===== src/rtl/arb_mux_n.sv =====
// rtl/arb_mux_n.sv - N-channel arbitrated mux with a single registered output slot
// Fixed-priority or round-robin grant; one word per cycle when downstream keeps up.
module arb_mux_n #(
  parameter int WIDTH = 3,
  parameter int NCH   = 2,
  parameter int MODE  = 0,
  localparam int CW   = (NCH > 1) ? $clog2(NCH) : 1
) (
  input  logic                 clk,
  input  logic                 rst_n,
  input  logic [NCH*WIDTH-1:0] in_data,
  input  logic [NCH-1:0]       in_valid,
  output logic [NCH-1:0]       in_ready,
  output logic [WIDTH-1:0]     out_data,
  output logic                 out_valid,
  input  logic                 out_ready,
  output logic [CW-1:0]        out_sel
);

  logic [CW-1:0]    r_ptr;
  logic [WIDTH-1:0] r_out_data;
  logic [CW-1:0]    r_out_sel;
  logic             r_out_valid;

  logic [CW-1:0]    w_base;
  logic [CW-1:0]    w_gidx;
  logic [NCH-1:0]   w_grant;
  logic [WIDTH-1:0] w_gdata;
  logic             w_any;
  logic             w_can_load;
  logic             w_load;

  // Circular search from w_base; fixed priority is the same search pinned at 0.
  always_comb begin
    int idx;
    w_grant = '0;
    w_gidx  = '0;
    w_gdata = '0;
    w_any   = 1'b0;
    w_base  = (MODE == 1) ? r_ptr : '0;
    for (int k = 0; k < NCH; k++) begin
      idx = int'(w_base) + k;
      if (idx >= NCH) idx = idx - NCH;
      if (!w_any && in_valid[idx]) begin
        w_any        = 1'b1;
        w_grant[idx] = 1'b1;
        w_gidx       = CW'(idx);
        w_gdata      = in_data[idx*WIDTH +: WIDTH];
      end
    end
  end

  // rst_n gates the handshake so sources see no accept while reset is held.
  assign w_can_load = rst_n && (!r_out_valid || out_ready);
  assign w_load     = w_any && w_can_load;
  assign in_ready   = w_can_load ? w_grant : '0;

  always_ff @(posedge clk or negedge rst_n) begin
    if (!rst_n) begin
      r_out_valid <= 1'b0;
      r_out_data  <= '0;
      r_out_sel   <= '0;
      r_ptr       <= '0;
    end else if (w_load) begin
      r_out_valid <= 1'b1;
      r_out_data  <= w_gdata;
      r_out_sel   <= w_gidx;
      if (MODE == 1) begin
        r_ptr <= (w_gidx == CW'(NCH - 1)) ? '0 : w_gidx + 1'b1;
      end
    end else if (out_ready) begin
      r_out_valid <= 1'b0;
    end
  end

  assign out_data  = r_out_data;
  assign out_sel   = r_out_sel;
  assign out_valid = r_out_valid;

endmodule

===== config.mk =====
export PLATFORM = asap7
export DESIGN_NAME = arb_mux_n
export DESIGN_NICKNAME = d
export VERILOG_FILES = /design/src/rtl/arb_mux_n.sv
export SDC_FILE = /design/constraint.sdc
export NUM_CORES = 1
export LEC_CHECK = 0
export BUFFER_PORTS_ARGS = -buffer_cell BUFx4_ASAP7_75t_R
export CAP_MARGIN = 20
export CORE_AREA = 1 1 5.1 5.3
export CORNER = BC
export DETAILED_ROUTE_END_ITERATION = 8
export DIE_AREA = 0 0 6.1 6.3
export GPL_TIMING_DRIVEN = 0
export PLACE_DENSITY = 0.64
export SYNTH_ARGS = -nofsm -noshare
export SYNTH_HDL_FRONTEND = slang
export SYNTH_SLANG_ARGS = --single-unit

===== constraint.sdc =====
# times in ps, capacitances in fF
create_clock -name clk -period 140 [get_ports clk]
set_input_delay 14 -clock clk [delete_from_list [all_inputs] [get_ports clk]]
set_output_delay 14 -clock clk [all_outputs]
set_load 2 [all_outputs]

===== asap7_excerpts/config.mk =====
# Excerpt of asap7/config.mk
# The design's config.mk overrides what is set with ?=.
export DONT_USE_CELLS          = *x1p*_ASAP7* *xp*_ASAP7*
export DONT_USE_CELLS          += SDF* ICG*
export IO_PLACER_H             ?= M4
export IO_PLACER_V             ?= M5
export MIN_ROUTING_LAYER       ?= M2
export MIN_CLK_ROUTING_LAYER   ?= M4
export MAX_ROUTING_LAYER       ?= M7

===== asap7_excerpts/tech.lef =====
# Excerpt of asap7/lef/asap7_tech_1x_201209.lef
LAYER M1
  TYPE ROUTING ;
  DIRECTION VERTICAL ;
  PITCH 0.036 ;
  WIDTH 0.018 ;
END M1
LAYER M2
  TYPE ROUTING ;
  DIRECTION HORIZONTAL ;
  WIDTH 0.018 ;
  PITCH 0.045 0.036 ;
END M2
LAYER M3
  TYPE ROUTING ;
  DIRECTION VERTICAL ;
  PITCH 0.036 ;
  WIDTH 0.018 ;
END M3
LAYER M4
  TYPE ROUTING ;
  DIRECTION HORIZONTAL ;
  PITCH 0.048 ;
  WIDTH 0.024 ;
END M4
LAYER M5
  TYPE ROUTING ;
  DIRECTION VERTICAL ;
  PITCH 0.048 ;
  WIDTH 0.024 ;
END M5
LAYER M6
  TYPE ROUTING ;
  DIRECTION HORIZONTAL ;
  PITCH 0.064 ;
  WIDTH 0.032 ;
END M6
LAYER M7
  TYPE ROUTING ;
  DIRECTION VERTICAL ;
  PITCH 0.064 ;
  WIDTH 0.032 ;
  TYPE ROUTING ;
  DIRECTION VERTICAL ;
END M7
# Excerpt of asap7/lef/asap7sc7p5t_28_R_1x_220121a.lef
SITE asap7sc7p5t
  CLASS CORE ;
  SIZE 0.054 BY 0.270 ;
END asap7sc7p5t

===== asap7_excerpts/setRC.tcl =====
# Excerpt of asap7/setRC.tcl
# Resistance in kohm and capacitance in fF, per um of wire. Final timing uses extracted values instead.
set_layer_rc -layer M2 -resistance 4.62311E-02 -capacitance 1.84542E-01
set_layer_rc -layer M3 -resistance 3.63251E-02 -capacitance 1.53955E-01
set_layer_rc -layer M4 -resistance 2.03083E-02 -capacitance 1.89434E-01
set_layer_rc -layer M5 -resistance 1.93005E-02 -capacitance 1.71593E-01
set_layer_rc -layer M6 -resistance 1.18619E-02 -capacitance 1.76146E-01
set_layer_rc -layer M7 -resistance 1.25311E-02 -capacitance 1.47030E-01
set_wire_rc -signal -resistance 3.23151E-02 -capacitance 1.73323E-01
set_wire_rc -clock -resistance 5.13971E-02 -capacitance 1.44549E-01

===== asap7_excerpts/cells.lib =====
/* Excerpt of the cell library that the flow read, with its values unchanged. Cells: for some kinds
   of gate, the type with the most total area after synthesis of run 1. Some cells of the worst
   setup path after layout of run 1 are included. Delay tables are given for some arcs of that path,
   cut to the rows and columns near its slews and loads. All files have the units and conditions of
   the first. Everything else is left out. */
/* asap7/lib/NLDM/asap7sc7p5t_AO_RVT_FF_nldm_211120.lib.gz */
library (asap7sc7p5t_AO_RVT_FF_nldm_211120) {
  delay_model : table_lookup;
  capacitive_load_unit (1,ff);
  leakage_power_unit : "1pW";
  time_unit : "1ps";
  voltage_unit : "1V";
  nom_temperature : 0;
  nom_voltage : 0.77;
  operating_conditions (PVT_0P77V_0C) {
    process : 1;
    temperature : 0;
    voltage : 0.77;
  }
  cell (AO31x2_ASAP7_75t_R) {
    area : 0.23328;
    leakage_power () {
      value : 141.733;
    }
    pin (Y) {
      direction : output;
      function : "(A1 * A2 * A3) + (B)";
      max_capacitance : 92.16;
    }
    pin (A1) {
      direction : input;
      capacitance : 1.23661;
    }
    pin (A2) {
      direction : input;
      capacitance : 1.15767;
    }
    pin (A3) {
      direction : input;
      capacitance : 1.1476;
    }
    pin (B) {
      direction : input;
      capacitance : 0.995971;
    }
  }
}
/* asap7/lib/NLDM/asap7sc7p5t_INVBUF_RVT_FF_nldm_220122.lib.gz */
library (asap7sc7p5t_INVBUF_RVT_FF_nldm_211120) {
  lu_table_template (delay_template_7x7_x1) {
    variable_1 : input_net_transition;
    variable_2 : total_output_net_capacitance;
  }
  cell (BUFx4f_ASAP7_75t_R) {
    area : 0.11664;
    pin (Y) {
      direction : output;
      function : "A";
      max_capacitance : 184.32;
      timing () {
        related_pin : "A";
        timing_sense : positive_unate;
        timing_type : combinational;
        cell_rise (delay_template_7x7_x1) {
          index_1 ("10, 20");
          index_2 ("2.88, 5.76, 11.52");
          values ( \
            "13.8758, 16.171, 20.2855", \
            "16.5135, 18.815, 22.9114" \
          );
        }
      }
    }
    pin (A) {
      direction : input;
      capacitance : 1.08995;
    }
  }
  cell (INVx1_ASAP7_75t_R) {
    area : 0.04374;
    leakage_power () {
      value : 32.6162;
    }
    pin (Y) {
      direction : output;
      function : "!A";
      max_capacitance : 46.08;
    }
    pin (A) {
      direction : input;
      capacitance : 0.683716;
    }
  }
}
/* asap7/lib/NLDM/asap7sc7p5t_OA_RVT_FF_nldm_211120.lib.gz */
library (asap7sc7p5t_OA_RVT_FF_nldm_211120) {
  lu_table_template (delay_template_7x7_x1) {
    variable_1 : input_net_transition;
    variable_2 : total_output_net_capacitance;
  }
  cell (OA21x2_ASAP7_75t_R) {
    area : 0.10206;
    pin (Y) {
      direction : output;
      function : "(A1 * B) + (A2 * B)";
      max_capacitance : 92.16;
      timing () {
        related_pin : "A2";
        timing_sense : positive_unate;
        timing_type : combinational;
        cell_rise (delay_template_7x7_x1) {
          index_1 ("10, 20");
          index_2 ("2.88, 5.76");
          values ( \
            "19.1316, 23.4977", \
            "21.8512, 26.2193" \
          );
        }
      }
    }
    pin (A1) {
      direction : input;
      capacitance : 0.618357;
    }
    pin (A2) {
      direction : input;
      capacitance : 0.64849;
    }
    pin (B) {
      direction : input;
      capacitance : 0.636321;
    }
  }
}
/* asap7/lib/NLDM/asap7sc7p5t_SIMPLE_RVT_FF_nldm_211120.lib.gz */
library (asap7sc7p5t_SIMPLE_RVT_FF_nldm_250407) {
  lu_table_template (delay_template_7x7) {
    variable_1 : input_net_transition;
    variable_2 : total_output_net_capacitance;
  }
  cell (AND2x2_ASAP7_75t_R) {
    area : 0.08748;
    cell_leakage_power : 91.3895;
    leakage_power () {
      value : 91.3895;
    }
    pin (Y) {
      direction : output;
      function : "(A * B)";
      max_capacitance : 92.16;
    }
    pin (A) {
      direction : input;
      capacitance : 0.565527;
    }
    pin (B) {
      direction : input;
      capacitance : 0.577011;
    }
  }
  cell (AND3x1_ASAP7_75t_R) {
    area : 0.08748;
    pin (Y) {
      direction : output;
      function : "(A * B * C)";
      max_capacitance : 46.08;
      timing () {
        related_pin : "C";
        timing_sense : positive_unate;
        timing_type : combinational;
        cell_rise (delay_template_7x7) {
          index_1 ("5, 10, 20");
          index_2 ("0.72, 1.44, 2.88");
          values ( \
            "17.1344, 19.7394, 24.1915", \
            "17.804, 20.4043, 24.8589", \
            "19.0026, 21.6116, 26.0782" \
          );
        }
      }
    }
    pin (A) {
      direction : input;
      capacitance : 0.653322;
    }
    pin (B) {
      direction : input;
      capacitance : 0.612447;
    }
    pin (C) {
      direction : input;
      capacitance : 0.645417;
    }
  }
}
/* asap7/lib/NLDM/asap7sc7p5t_SEQ_RVT_FF_nldm_220123.lib */
library (asap7sc7p5t_SEQ_RVT_FF_nldm_220123) {
  lu_table_template (delay_template_7x7) {
    variable_1 : input_net_transition;
    variable_2 : total_output_net_capacitance;
  }
  cell (DFFASRHQNx1_ASAP7_75t_R) {
    area : 0.37908;
    leakage_power () {
      value : 190.671;
    }
    pin (QN) {
      direction : output;
      function : "IQN";
      max_capacitance : 46.08;
      timing () {
        related_pin : "CLK";
        timing_sense : non_unate;
        timing_type : rising_edge;
        cell_rise (delay_template_7x7) {
          index_1 ("5, 10");
          index_2 ("1.44, 2.88");
          values ( \
            "40.4758, 46.3054", \
            "42.001, 47.8334" \
          );
        }
      }
    }
    pin (CLK) {
      direction : input;
      capacitance : 0.503152;
    }
    pin (D) {
      direction : input;
      capacitance : 0.623429;
    }
    pin (RESETN) {
      direction : input;
      capacitance : 0.802909;
    }
    pin (SETN) {
      direction : input;
      capacitance : 1.16446;
    }
    ff (IQN,IQNN) {
      clear : "!SETN";
      clocked_on : "CLK";
      next_state : "!D";
      preset : "!RESETN";
    }
  }
}

=== Word level (Yosys, flattened, before mapping) ===
Index checks and enable logic that the tools add are counted.

* Bits in registers: 5

* Muxes and demuxes: 8
* Reduce and logical (&&, ||, !) cells: 7

{| class="wikitable"
|+ Operators by type and width
! cell !! number
|-
| $mux W3 || 2
|-
| $mux W1 || 5
|-
| $logic_and A1 B1 Y1 || 3
|-
| $logic_not A1 Y1 || 2
|-
| $mux W2 || 1
|-
| $reduce_bool A2 Y1 || 1
|-
| $logic_or A1 B1 Y1 || 1
|}

=== Logic depth before layout (Yosys ltp) ===
Gate-level depths: netlist of run 1.

* Depth after elaboration: 6
* Gate-level depth with buffers: 3
* Mapped depth without buffers: 3

=== Least setup slack after synthesis of run 1 ===
Ideal clock, no wire load.

* Kind: flip-flop to flip-flop
* Start: reg r_out_valid (netlist: out_valid)
* End: reg r_out_data[1] (netlist: out_data[1])
* Library setup time: 14.7 ps
* Arrival time: 94.1 ps
* Slack: 31.2 ps
* Stages on the path, launching flop included: 4
* Buffers on the path: 0
* Period minus slack after synthesis: 108.8 ps
* Path through: DFFASRHQNx1 OA21x2 OAI21x1 AO22x2

* Word-level cells in the longest chain between the ends: 4

{| class="wikitable"
|+ Ends and longest elaborated chain
! what !! RTL line !! text
|-
| start, declared || 23 || <nowiki>logic r_out_valid;</nowiki>
|-
| start signal, assigned || 60 || <nowiki>r_out_valid <= 1'b0;</nowiki>
|-
| start signal, assigned || 65 || <nowiki>r_out_valid <= 1'b1;</nowiki>
|-
| start signal, assigned || 72 || <nowiki>r_out_valid <= 1'b0;</nowiki>
|-
| $logic_not A1 Y1 || 54 || <nowiki>assign w_can_load = rst_n && (!r_out_valid || out_ready);</nowiki>
|-
| $logic_or A1 B1 Y1 || 54 ||
|-
| $logic_and A1 B1 Y1 || 54 ||
|-
| $logic_and A1 B1 Y1 || 55 || <nowiki>assign w_load = w_any && w_can_load;</nowiki>
|-
| end signal, assigned || 66 || <nowiki>r_out_data <= w_gdata;</nowiki>
|-
| end, declared || 21 || <nowiki>logic [WIDTH-1:0] r_out_data;</nowiki>
|}

No other way between the ends.
A chain may end at the register's enable or synchronous reset.

=== Worst setup path in the final report of run 1 ===
* Start: reg r_out_valid (netlist: out_valid)
* End: out in_ready[1]

* Word-level cells in the longest chain between the ends: 4

{| class="wikitable"
|+ Ends and longest elaborated chain
! what !! RTL line !! text
|-
| $logic_not A1 Y1 || 54 ||
|-
| $logic_or A1 B1 Y1 || 54 ||
|-
| $logic_and A1 B1 Y1 || 54 ||
|-
| $mux W2 || 56 || <nowiki>assign in_ready = w_can_load ? w_grant : '0;</nowiki>
|-
| end, declared || 13 || <nowiki>output logic [NCH-1:0] in_ready,</nowiki>
|}

No other way between the ends.

=== The excerpt's cells in the synthesized netlist of run 1 ===
{| class="wikitable"
|+ Cells by type
! library cell !! number !! area of all instances (um^2)
|-
| DFFASRHQNx1 || 5 || 1.895
|-
| AO31x2 || 3 || 0.700
|-
| AND2x2 || 3 || 0.262
|-
| INVx1 || 6 || 0.262
|-
| OA21x2 || 2 || 0.204
|-
| AND3x1 || 1 || 0.087
|-
| types not in the excerpt (9) || 11 || 1.181
|-
| total || 31 || 4.593
|}

=== Cell delays on the worst setup path of the routed design of run 1 ===
With extracted wires. A load is pins plus wire; the timer also models wire resistance, so a delay can differ from the table's value at that load.

* Kind: flip-flop to output port
* Launch clock arrival: 26.0 ps

{| class="wikitable"
|+ Arc by arc
! library cell !! arc !! transitions !! wire delay to the input (ps) !! input slew (ps) !! fanout !! output load (fF) !! cell delay (ps)
|-
| DFFASRHQNx1 || CLK->QN || rise->rise || 0.0 || 8.6 || 2 || 1.67 || 42.4
|-
| OA21x2 || A2->Y || rise->rise || 0.2 || 20.0 || 3 || 2.95 || 21.8
|-
| AND3x1 || C->Y || rise->rise || 0.3 || 13.3 || 1 || 1.21 || 19.9
|-
| BUFx4f || A->Y || rise->rise || 0.1 || 12.1 || 1 || 2.10 || 13.7
|}

* Arrival time: 124.7 ps
* Data required time: 126.0 ps
* Slack: 1.3 ps

==> impl_metrics.py, run 1 <==
metrics = {
    "grt": {
        "global_route_wire_length_before_repair_um": 150,
        "global_route.usage.total_pct": 3.37,
        "grt_max_degree": 8,
        "vias_in_the_first_global_route": 396,
        "globalRouteOverflowTotal": 0,
    },
    "drt": {
        "wl_um": 85,
        "drt-wirelength-per-cell_um": 0.955,
        "final_antenna_violating_net_count": 0,
        "detailroute.via_count": 368,
        "drt_drc_violations_left": 0,
        "first_iter_violations": 2,
        "via_per_inst": 4.13,
        "drt-pass1-iter-count": 2,
    },
    "logic_synthesis": {
        "yosys.area_share.xor_xnor_pct": 0,
        "area_share_of_and_or_nand_nor_cells_after_synthesis_pct": 12.7,
        "yosys-top-cells-area": "DFFASRHQNx1 (41%), AO31x2 (15%), AO22x2 (9.5%)",
        "synth_cells": 31,
        "synth_cell_type_count": 15,
        "synth_compound_gate_area_share_pct": 36.2,
        "postSynthAreaPerCell_um2": 0.148,
        "dominant_combinational_cell_family_by_area_after_synthesis": "compound AO/OA/AOI/OAI gates",
        "netlist_area_before_placement_um2": 4.59,
        "synth.yosys.seq_area_share_pct": 41.3,
        "ys_seq_elements": 5,
        "synth.yosys.warnings": 1,
        "synth_adder_area_share_pct": 0,
        "synth_area_leader_cell": "DFFASRHQNx1",
        "synthDominantCellAreaShare_pct": 41.3,
    },
    "clock_network": {
        "worst_skew_pair.late_latency_ps": 26,
        "htree_num_levels": 1,
        "clock_tree.buffer_depth": 2,
        "clock_tree.root_cell": "BUFx2",
        "tritoncts": "built",
        "cts_made_buffers": 3,
        "cts.sink_count": 5,
        "cts.reportedPaths.clkPinSlew_ps": 9,
    },
    "timing": {
        "max_slew_margin_pct": 93.6,
        "unrepaired_setup_endpoints_after_global_routing": "true",
        "final.period_utilization_pct": 99.1,
        "clock_skew_ps": 0.970,
        "worst_slew_pin_slew_ps": 20.6,
        "holdWs_ps": 7.13,
        "max_freq_ghz": 7.21,
        "final-setup-viol-count": 0,
        "timing.final.crit_period_ps": 139,
        "final_hold_viol_count": 0,
        "final-max-slew-violation-count": 0,
    },
    "place": {
        "place.port_buffers": 16,
        "hpwl_reported_at_the_end_of_detailed_placement_um": 73.1,
        "globalplace.congestion": 0.458,
        "placed_area_um2": 7.28,
    },
    "die": {
        "initial_core_util_pct": 28.0,
        "chipWidth_um": 6.10,
        "die_height_um": 6.30,
        "ioPinCount": 18,
        "placeableCoreArea_um2": 16.4,
        "design.die.area_um2": 38.4,
        "fp-row-count": 15,
    },
    "pwr": {
        "worst_ir_drop_on_vdd_uv": 4110,
        "power.density_cell_area_nw_per_um2": 23400,
        "p_leak_nw": 3.76,
        "design_power_total_mw": 0.186,
    },
    "critical_path": {
        "critical_path_peak_fanout": 3,
        "worst-endpoint-required_ps": 126,
        "worst_setup_path_end_kind": "primary output",
        "setup.worst_path.start_class": "register",
        "criticalPathCategory": "reg -> out",
        "worst-endpoint-arrival_ps": 125,
    },
    "layout": {
        "layout_cell_area_excl_fill_um2": 7.95,
        "layout-drive-gt1-share_pct": 64.4,
        "antennaDiodeCount": 0,
        "filler_cell_count": 97,
        "commonest_non_fill_non_tap_cell_in_the_layout": "BUFx4",
        "layout.nets": 71,
        "area_growth_pct": 73.0,
        "layout.cells.most_common_list": "BUFx4 (14), INVx1 (6), BUFx2 (6)",
    },
    "job": {
        "cap_violations": 0,
    },
    "worst_hold_path": {
        "timing.hold.worst.class": "in -> reg",
    },
    "outcome": {
        "outcome": "complete, no violations",
    },
}
state kept, by name (all words and copies together), names as in the netlist:
signal and cells:
out_sel 1, out_data 3, out_valid 1
path summary, 6_finish.rpt:
path | start | end | slack, ps | depth (start not counted)
max | out_valid$_DFFE_PN0P_ | in_ready[1] | 1 | 3
min | in_valid[1] | out_sel$_DFFE_PN0P_ | 7 | 3
max reg2reg | out_valid$_DFFE_PN0P_ | out_data[1]$_DFFE_PN0P_ | 14 | 4
min reg2reg | out_sel$_DFFE_PN0P_ | out_sel$_DFFE_PN0P_ | 47 | 3
max in group asynchronous | rst_n | out_data[0]$_DFFE_PN0P_ | 117 | 3
min in group asynchronous | rst_n | out_valid$_DFFE_PN0P_ | 12 | 3
metrics by stage:
| step | setup TNS (ps) | setup WS [ps] | util [%] | cells |
|---|---|---|---|---|
| 2_1_floorplan | 0 | 31.2 | - | 35 |
| 5_1_grt | -5.33 | -4.62 | 48.4 | 89 |
| 4_1_cts | 0 | 0.336 | 48.3 | 89 |
| 3_3_place_gp | 0 | 20.3 | 44.4 | 81 |
| 6_report | 0 | 1.29 | 48.4 | 89 |
| 3_5_place_dp | 0 | 19.3 | 44.4 | 81 |
logic make-up (layout without fill, tap and decap cells):
logic type	count (synthesis)	count (layout)
AOI/OAI and AO/OA	11	11
and+or+nand+nor	6	6
other	1	5
buffers and inverters	8	32
DFF	5	5
synthesized netlist by cell type, drive strengths merged:
master,n
AND2,4
AND3,1
AO21,1
AO22,3
AO31,3
AOI21,1
BUF,1
DFFASRHQN,5
INV,7
NOR2,1
OA21,2
OAI21,1
TIEHI,1
area by class of cell:
type	count	area, um^2	area share [%]
multi-input combinational	17	2.25	28.3
timing repair buffer	20	2.01	25.3
sequential	5	1.90	23.9
tap	30	0.875	11.0
inverter	7	0.321	4.04
clock buffer	4	0.292	3.67
tie	5	0.219	2.75
buffer	1	0.0875	1.10
timing repair:
item                       CTS  global route
hold buffers                 2             0
gates resized for setup      2             1
hold endpoints to repair     5             0
pin swaps                    2             0
setup buffers                2             0
setup endpoints to repair    2             2
routing by layer:
layer,GRT usage [%],vias to the layer above,wire length (um)
M1,-,152,-
M2,5.46,184,26
M3,5.29,23,37
M4,2.75,9,14
M5,3.59,0,7
M6,0,0,0
M7,0,-,0
critical path, stage by stage (launching register included):
cell,delay (ps)
DFFASRHQNx1,42
OA21x2,22
AND3x1,20
BUFx4f,14
report_power, final:
part           internal [mW]  total (mW)  switching [mW]
Sequential            0.0545      0.0572         0.00265
Combinational         0.0409      0.0699          0.0290
Clock                 0.0374      0.0587          0.0213
Note: power is estimated with default switching activity, not from simulation.
==> run 2: changes to the inputs <==
==> constraint.sdc (replaced) <==
# times in ps, capacitances in fF
create_clock -name clk -period 140 [get_ports clk]
set_input_delay 28 -clock clk [delete_from_list [all_inputs] [get_ports clk]]
set_output_delay 28 -clock clk [all_outputs]
set_load 2 [all_outputs]
==> run 2 against run 1 <==
  * Combinational power shrank 0.9%
  * Utilization shrank 0.44 points
  * Sequential cell count unchanged
  * Clock power hardly changed
  * Global-route usage about the same
  * The flow now finishes with violations (negative setup slack)
  * Via count decreased by 0.54%
  * Fmax shrank 9.2%
  * Routed wire length is the same
  * Largest power group unchanged
  * Setup slack lost 14 ps
  * Critical path type unchanged
  * Highest routed layer unchanged
  * Die area unchanged
  * Critical endpoint unchanged
==> impl_metrics.py, run 2 (same netlist as run 1, synthesis figures left out) <==
metrics = {
    "outcome": {
        "outcome": "finished, violations left",
        "violations_in_the_final_reports": "negative setup slack",
    },
    "grt": {
        "grt_max_degree": 8,
        "global_route.usage.m2_pct": 5.67,
        "vias_in_the_first_global_route": 391,
        "global_route.usage.total_pct": 3.39,
        "m4_global_route_usage_pct": 2.64,
        "globalRouteOverflowTotal": 0,
        "grt_most_used_layer": "M2",
        "use_m3_pct": 5.29,
        "global_route_wire_length_before_repair_um": 151,
    },
    "place": {
        "hpwl_reported_at_the_end_of_detailed_placement_um": 73.1,
        "globalplace.congestion": 0.458,
        "dp.cells": 81,
        "place.port_buffers": 16,
    },
    "layout": {
        "largest_register_ff_count": 3,
        "layout.cells.most_common_list": "BUFx4 (14), INVx1 (6), BUFx2 (5), DFFASRHQNx1 (5), TIEHIx1 (5)",
        "filler_cell_count": 96,
        "area_growth_pct": 71.4,
        "commonest_non_fill_non_tap_cell_in_the_layout": "BUFx4",
        "layout.nets": 70,
        "final_core_utilization_pct": 48.0,
        "layoutNonFillerInstCount": 88,
        "layout-drive-gt1-share_pct": 63.8,
        "antennaDiodeCount": 0,
    },
    "clock_network": {
        "cts_made_buffers": 3,
        "htree_num_levels": 1,
        "clock_tree.buffer_depth": 2,
        "clock_tree.root_cell": "BUFx2",
        "tritoncts": "built",
        "cts.reportedPaths.clkPinSlew_ps": 9,
        "worst_skew_pair.late_latency_ps": 26,
        "cts.sink_count": 5,
    },
    "die": {
        "fp-row-count": 15,
        "chipWidth_um": 6.10,
        "ioPinCount": 18,
        "initial_core_util_pct": 28.0,
        "design.die.area_um2": 38.4,
        "placeableCoreArea_um2": 16.4,
        "die_height_um": 6.30,
    },
    "timing": {
        "totalNegativeSetupSlack_ps": -21.5,
        "max_freq_ghz": 6.55,
        "setup_ws_ps": -12.7,
        "max_slew_margin_pct": 93.6,
        "final.period_utilization_pct": 109,
        "final-setup-viol-count": 2,
        "timing.final.crit_period_ps": 153,
        "holdWs_ps": 14.6,
        "final-max-slew-violation-count": 0,
        "worst_slew_pin_slew_ps": 20.6,
        "unrepaired_setup_endpoints_after_global_routing": "true",
        "clock_skew_ps": 0.970,
        "final_hold_viol_count": 0,
    },
    "drt": {
        "via_per_inst": 4.16,
        "drt_drc_violations_left": 0,
        "wl_um": 85,
        "first_iter_violations": 2,
        "drt-pass1-iter-count": 2,
        "drt-wirelength-per-cell_um": 0.966,
        "final_antenna_violating_net_count": 0,
        "detailroute.via_count": 366,
    },
    "pwr": {
        "p_leak_nw": 3.72,
        "power.density_cell_area_nw_per_um2": 23500,
        "design_power_total_mw": 0.185,
        "worst_ir_drop_on_vdd_uv": 4110,
    },
    "job": {
        "cap_violations": 0,
    },
    "critical_path": {
        "setup.worst_path.start_class": "register",
        "worst-endpoint-required_ps": 112,
        "criticalPathCategory": "reg -> out",
        "worst_setup_path_end_kind": "primary output",
        "critical_path_peak_fanout": 3,
        "worst-endpoint-arrival_ps": 125,
    },
    "worst_hold_path": {
        "timing.hold.worst.class": "in -> async",
    },
}
run 2: cell type report:
| cell class | instances | area, um^2 | share of cell area [%] |
|---|---|---|---|
| multi-input cells | 17 | 2.25 | 28.5 |
| plain buffers | 1 | 0.0875 | 1.11 |
| tie cells | 5 | 0.219 | 2.78 |
| repair buffers | 19 | 1.94 | 24.6 |
| clock buffers | 4 | 0.292 | 3.70 |
| inverters | 7 | 0.321 | 4.07 |
| well taps | 30 | 0.875 | 11.1 |
| flip-flops and latches | 5 | 1.90 | 24.1 |
run 2: worst max-delay path, stage by stage (launching register included):
cell and delay, ps:
DFFASRHQNx1 42, OA21x2 22, AND3x1 20, BUFx4f 14
run 2: layer usage:
metal,up-vias,routed length [um]
M3,23,37
M1,150,-
M7,-,0
M2,184,27
M4,9,13
M5,0,7
M6,0,0
run 2: worst paths after layout:
check,startpoint,end,slack (ps),depth (start not counted)
min reg2reg,out_sel$_DFFE_PN0P_,out_sel$_DFFE_PN0P_,47,3
max,out_valid$_DFFE_PN0P_,in_ready[1],-13,3
min in group clk,in_valid[1],out_sel$_DFFE_PN0P_,21,3
max reg2reg,out_valid$_DFFE_PN0P_,out_data[1]$_DFFE_PN0P_,14,4
min,rst_n,out_valid$_DFFE_PN0P_,15,2
max in group asynchronous,rst_n,out_data[0]$_DFFE_PN0P_,114,2
run 2: timing repair:
action / CTS / global route
hold buffers: 1 / 0
hold endpoints to repair: 5 / 0
setup endpoints to repair: 2 / 2
setup buffers: 2 / 0
gates resized for setup: 3 / 0
pin swaps: 2 / 0
run 2: power breakdown:
part / switching [mW] / internal (mW) / leakage (nW)
clock network: 0.0213 / 0.0374 / 0.174
registers: 0.00265 / 0.0545 / 0.578
logic: 0.0288 / 0.0404 / 2.97
total: 0.0528 / 0.132 / 3.72
run 2: through the flow:
stage / setup slack, ps / cell area [um^2]
final: -12.7 / 7.87
after floorplan: 23.5 / 4.77
after detailed placement: -0.392 / 7.28
after global routing: -18.6 / 7.87
after CTS: -13.7 / 7.87
after global placement: 0.273 / 7.28
==> run 3: changes to the inputs <==
--- a/config.mk
+++ b/config.mk
@@ -12,7 +12,7 @@
 export DETAILED_ROUTE_END_ITERATION = 8
 export DIE_AREA = 0 0 6.1 6.3
 export GPL_TIMING_DRIVEN = 0
-export PLACE_DENSITY = 0.64
+export PLACE_DENSITY = 0.51
 export SYNTH_ARGS = -nofsm -noshare
 export SYNTH_HDL_FRONTEND = slang
 export SYNTH_SLANG_ARGS = --single-unit
==> constraint.sdc (replaced) <==
# times in ps, capacitances in fF
create_clock -name clk -period 165 [get_ports clk]
set_input_delay 33 -clock clk [delete_from_list [all_inputs] [get_ports clk]]
set_output_delay 33 -clock clk [all_outputs]
set_load 2 [all_outputs]
==> run 3 against run 2 <==
  * Sequential cell count did not move
  * The flow now finishes without violations
  * Clock power shrank 15%
  * Non-clock buffer count shrank 1
  * Die area did not move
  * Final cell count decreased by 1.1%
  * Utilization down 0.71 points
  * Largest power group unchanged
  * Sequential share of layout area is 0.36 points higher
  * Global-route usage down 0.29 points
  * Cell area is 1.5% lower
  * Clock skew is 0.31 ps lower
  * First-iteration DRC count increased to 5.0 times the previous value
  * Sequential power fell by 15%
==> impl_metrics.py, run 3 (same netlist as run 1, synthesis figures left out) <==
metrics = {
    "layout": {
        "layout.cells.most_common_list": "BUFx4 (15), INVx1 (6), DFFASRHQNx1 (5), TIEHIx1 (5), BUFx2 (4)",
        "area_growth_pct": 68.9,
        "commonest_non_fill_non_tap_cell_in_the_layout": "BUFx4",
        "layout-drive-gt1-share_pct": 63.2,
        "antennaDiodeCount": 0,
        "layoutNonFillerInstCount": 87,
        "layout.nets": 69,
        "largest_register_ff_count": 3,
    },
    "drt": {
        "drt-pass1-iter-count": 2,
        "drt-wirelength-per-cell_um": 0.931,
        "first_iter_violations": 10,
        "via_per_inst": 3.91,
        "dr_wl_m4_um": 14,
        "wl_um": 81,
        "m3WireLength_um": 35,
        "route.layer.m2.wl_um": 26,
        "detailroute.via_count": 340,
        "final_antenna_violating_net_count": 0,
        "drt_drc_violations_left": 0,
    },
    "critical_path": {
        "critical-path-max-stage-delay_ps": 42,
        "crit_path_top_delay_cell": "DFFASRHQNx1",
        "worst-endpoint-arrival_ps": 128,
        "criticalPathCategory": "reg -> out",
        "buf_inv_stages_crit_path": 1,
        "worst-endpoint-required_ps": 132,
        "r2r_setup_slack_ps": 42,
        "critical_path_peak_fanout": 5,
        "worst_setup_path_end_kind": "primary output",
        "family_of_cells_with_the_greatest_summed_delay_on_the_critical_path": "flip-flops",
        "setup.worst_path.start_class": "register",
        "cp_cell_sequence": "OA21x2 > AND2x4 > BUFx4",
    },
    "die": {
        "die_height_um": 6.30,
        "placeableCoreArea_um2": 16.4,
        "design.die.area_um2": 38.4,
        "initial_core_util_pct": 28.0,
        "ioPinCount": 18,
        "chipWidth_um": 6.10,
        "fp-row-count": 15,
    },
    "timing": {
        "final-max-slew-violation-count": 0,
        "final.period_utilization_pct": 97.6,
        "timing.final.crit_period_ps": 161,
        "worst_slew_pin_slew_ps": 20.1,
        "unrepaired_setup_endpoints_after_global_routing": "false",
        "max_freq_ghz": 6.21,
        "clock_skew_ps": 0.664,
        "totalNegativeSetupSlack_ps": 0,
        "max_slew_margin_pct": 93.7,
        "final-setup-viol-count": 0,
        "final_hold_viol_count": 0,
    },
    "place": {
        "place.port_buffers": 16,
        "globalplace.congestion": 0.458,
        "hpwl_reported_at_the_end_of_detailed_placement_um": 75.1,
        "dp.cells": 81,
    },
    "clock_network": {
        "worst_skew_pair.late_latency_ps": 26,
        "clock_tree.buffer_depth": 2,
        "cts.reportedPaths.clkPinSlew_ps": 9,
        "tritoncts": "built",
        "cts.sink_count": 5,
        "clock_tree.root_cell": "BUFx2",
        "cts_made_buffers": 3,
        "post_cts_hold_buffer_count": 0,
        "htree_num_levels": 1,
    },
    "grt": {
        "global_route_wire_length_before_repair_um": 145,
        "global_route.usage.total_pct": 3.10,
        "grt_max_degree": 8,
        "vias_in_the_first_global_route": 368,
        "globalRouteOverflowTotal": 0,
    },
    "pwr": {
        "design_power_total_mw": 0.156,
        "power.density_cell_area_nw_per_um2": 20100,
        "p_leak_nw": 3.59,
        "worst_ir_drop_on_vdd_uv": 3800,
    },
    "outcome": {
        "outcome": "complete, no violations",
    },
    "worst_hold_path": {
        "timing.hold.worst.class": "in -> async",
    },
    "job": {
        "cap_violations": 0,
    },
}
run 3: cell count changes in the layout (fill, tap and decap cells not counted), sizes merged:
cell	delta
BUF	-1
run 3: report_power, final:
part           switching (mW)  total, mW  internal, mW  leakage, nW
sequential            0.00225     0.0485        0.0462        0.578
clock                  0.0181     0.0498        0.0317        0.174
combinational          0.0242     0.0579        0.0337         2.84
total                  0.0445      0.156         0.112         3.59
run 3: timing repair:
| item | 4_1_cts | 5_1_grt |
|---|---|---|
| gates resized for setup | 0 | 1 |
| endpoints found under the setup margin | 2 | 2 |
| pin swaps | 1 | 1 |
| setup buffers | 1 | 1 |
run 3: area by class of cell:
cell class / instances / area [um^2]
fill: 90 / 8.65
multi-input combinational: 17 / 2.25
sequential: 5 / 1.90
timing repair buffer: 18 / 1.82
tap: 30 / 0.875
inverter: 7 / 0.321
clock buffer: 4 / 0.292
tie: 5 / 0.219
buffer: 1 / 0.0875
run 3: worst paths after layout:
check	startpoint	end	depth (start not counted)
setup reg to reg	out_valid$_DFFE_PN0P_	out_data[2]$_DFFE_PN0P_	4
min in group clk	in_valid[1]	out_sel$_DFFE_PN0P_	3
hold / removal	rst_n	out_sel$_DFFE_PN0P_	1
hold reg to reg	out_data[0]$_DFFE_PN0P_	out_data[0]$_DFFE_PN0P_	2
setup / recovery	out_valid$_DFFE_PN0P_	in_ready[0]	3
max in group asynchronous	rst_n	out_valid$_DFFE_PN0P_	1
run 3: routing by layer:
layer	up-vias	share of wire, %	track usage [%]
M5	0	6.2	2.83
M3	26	43	5.37
M2	158	32	4.96
M6	0	0	0
M4	8	17	2.41
M1	148	-	-
M7	-	0	0
run 3: worst register-to-register path: cells and delay by family, from the launching register on:
family | cells | stage delay [ps]
buffers and inverters | 1 | 16
AO/OA/AOI/OAI | 3 | 52
flip-flops | 1 | 42
run 3: stage by stage:
step,cell area [um^2],setup slack [ps],utilization [%],hold slack (ps)
after floorplan,4.77,43.5,-,16.1
after global placement,7.28,14.4,44.4,35.6
after detailed placement,7.28,14.7,44.4,35.9
after CTS,7.65,0.861,46.7,4.82
after global routing,7.76,0.0711,47.3,3.66
final,7.76,4.00,47.3,5.09
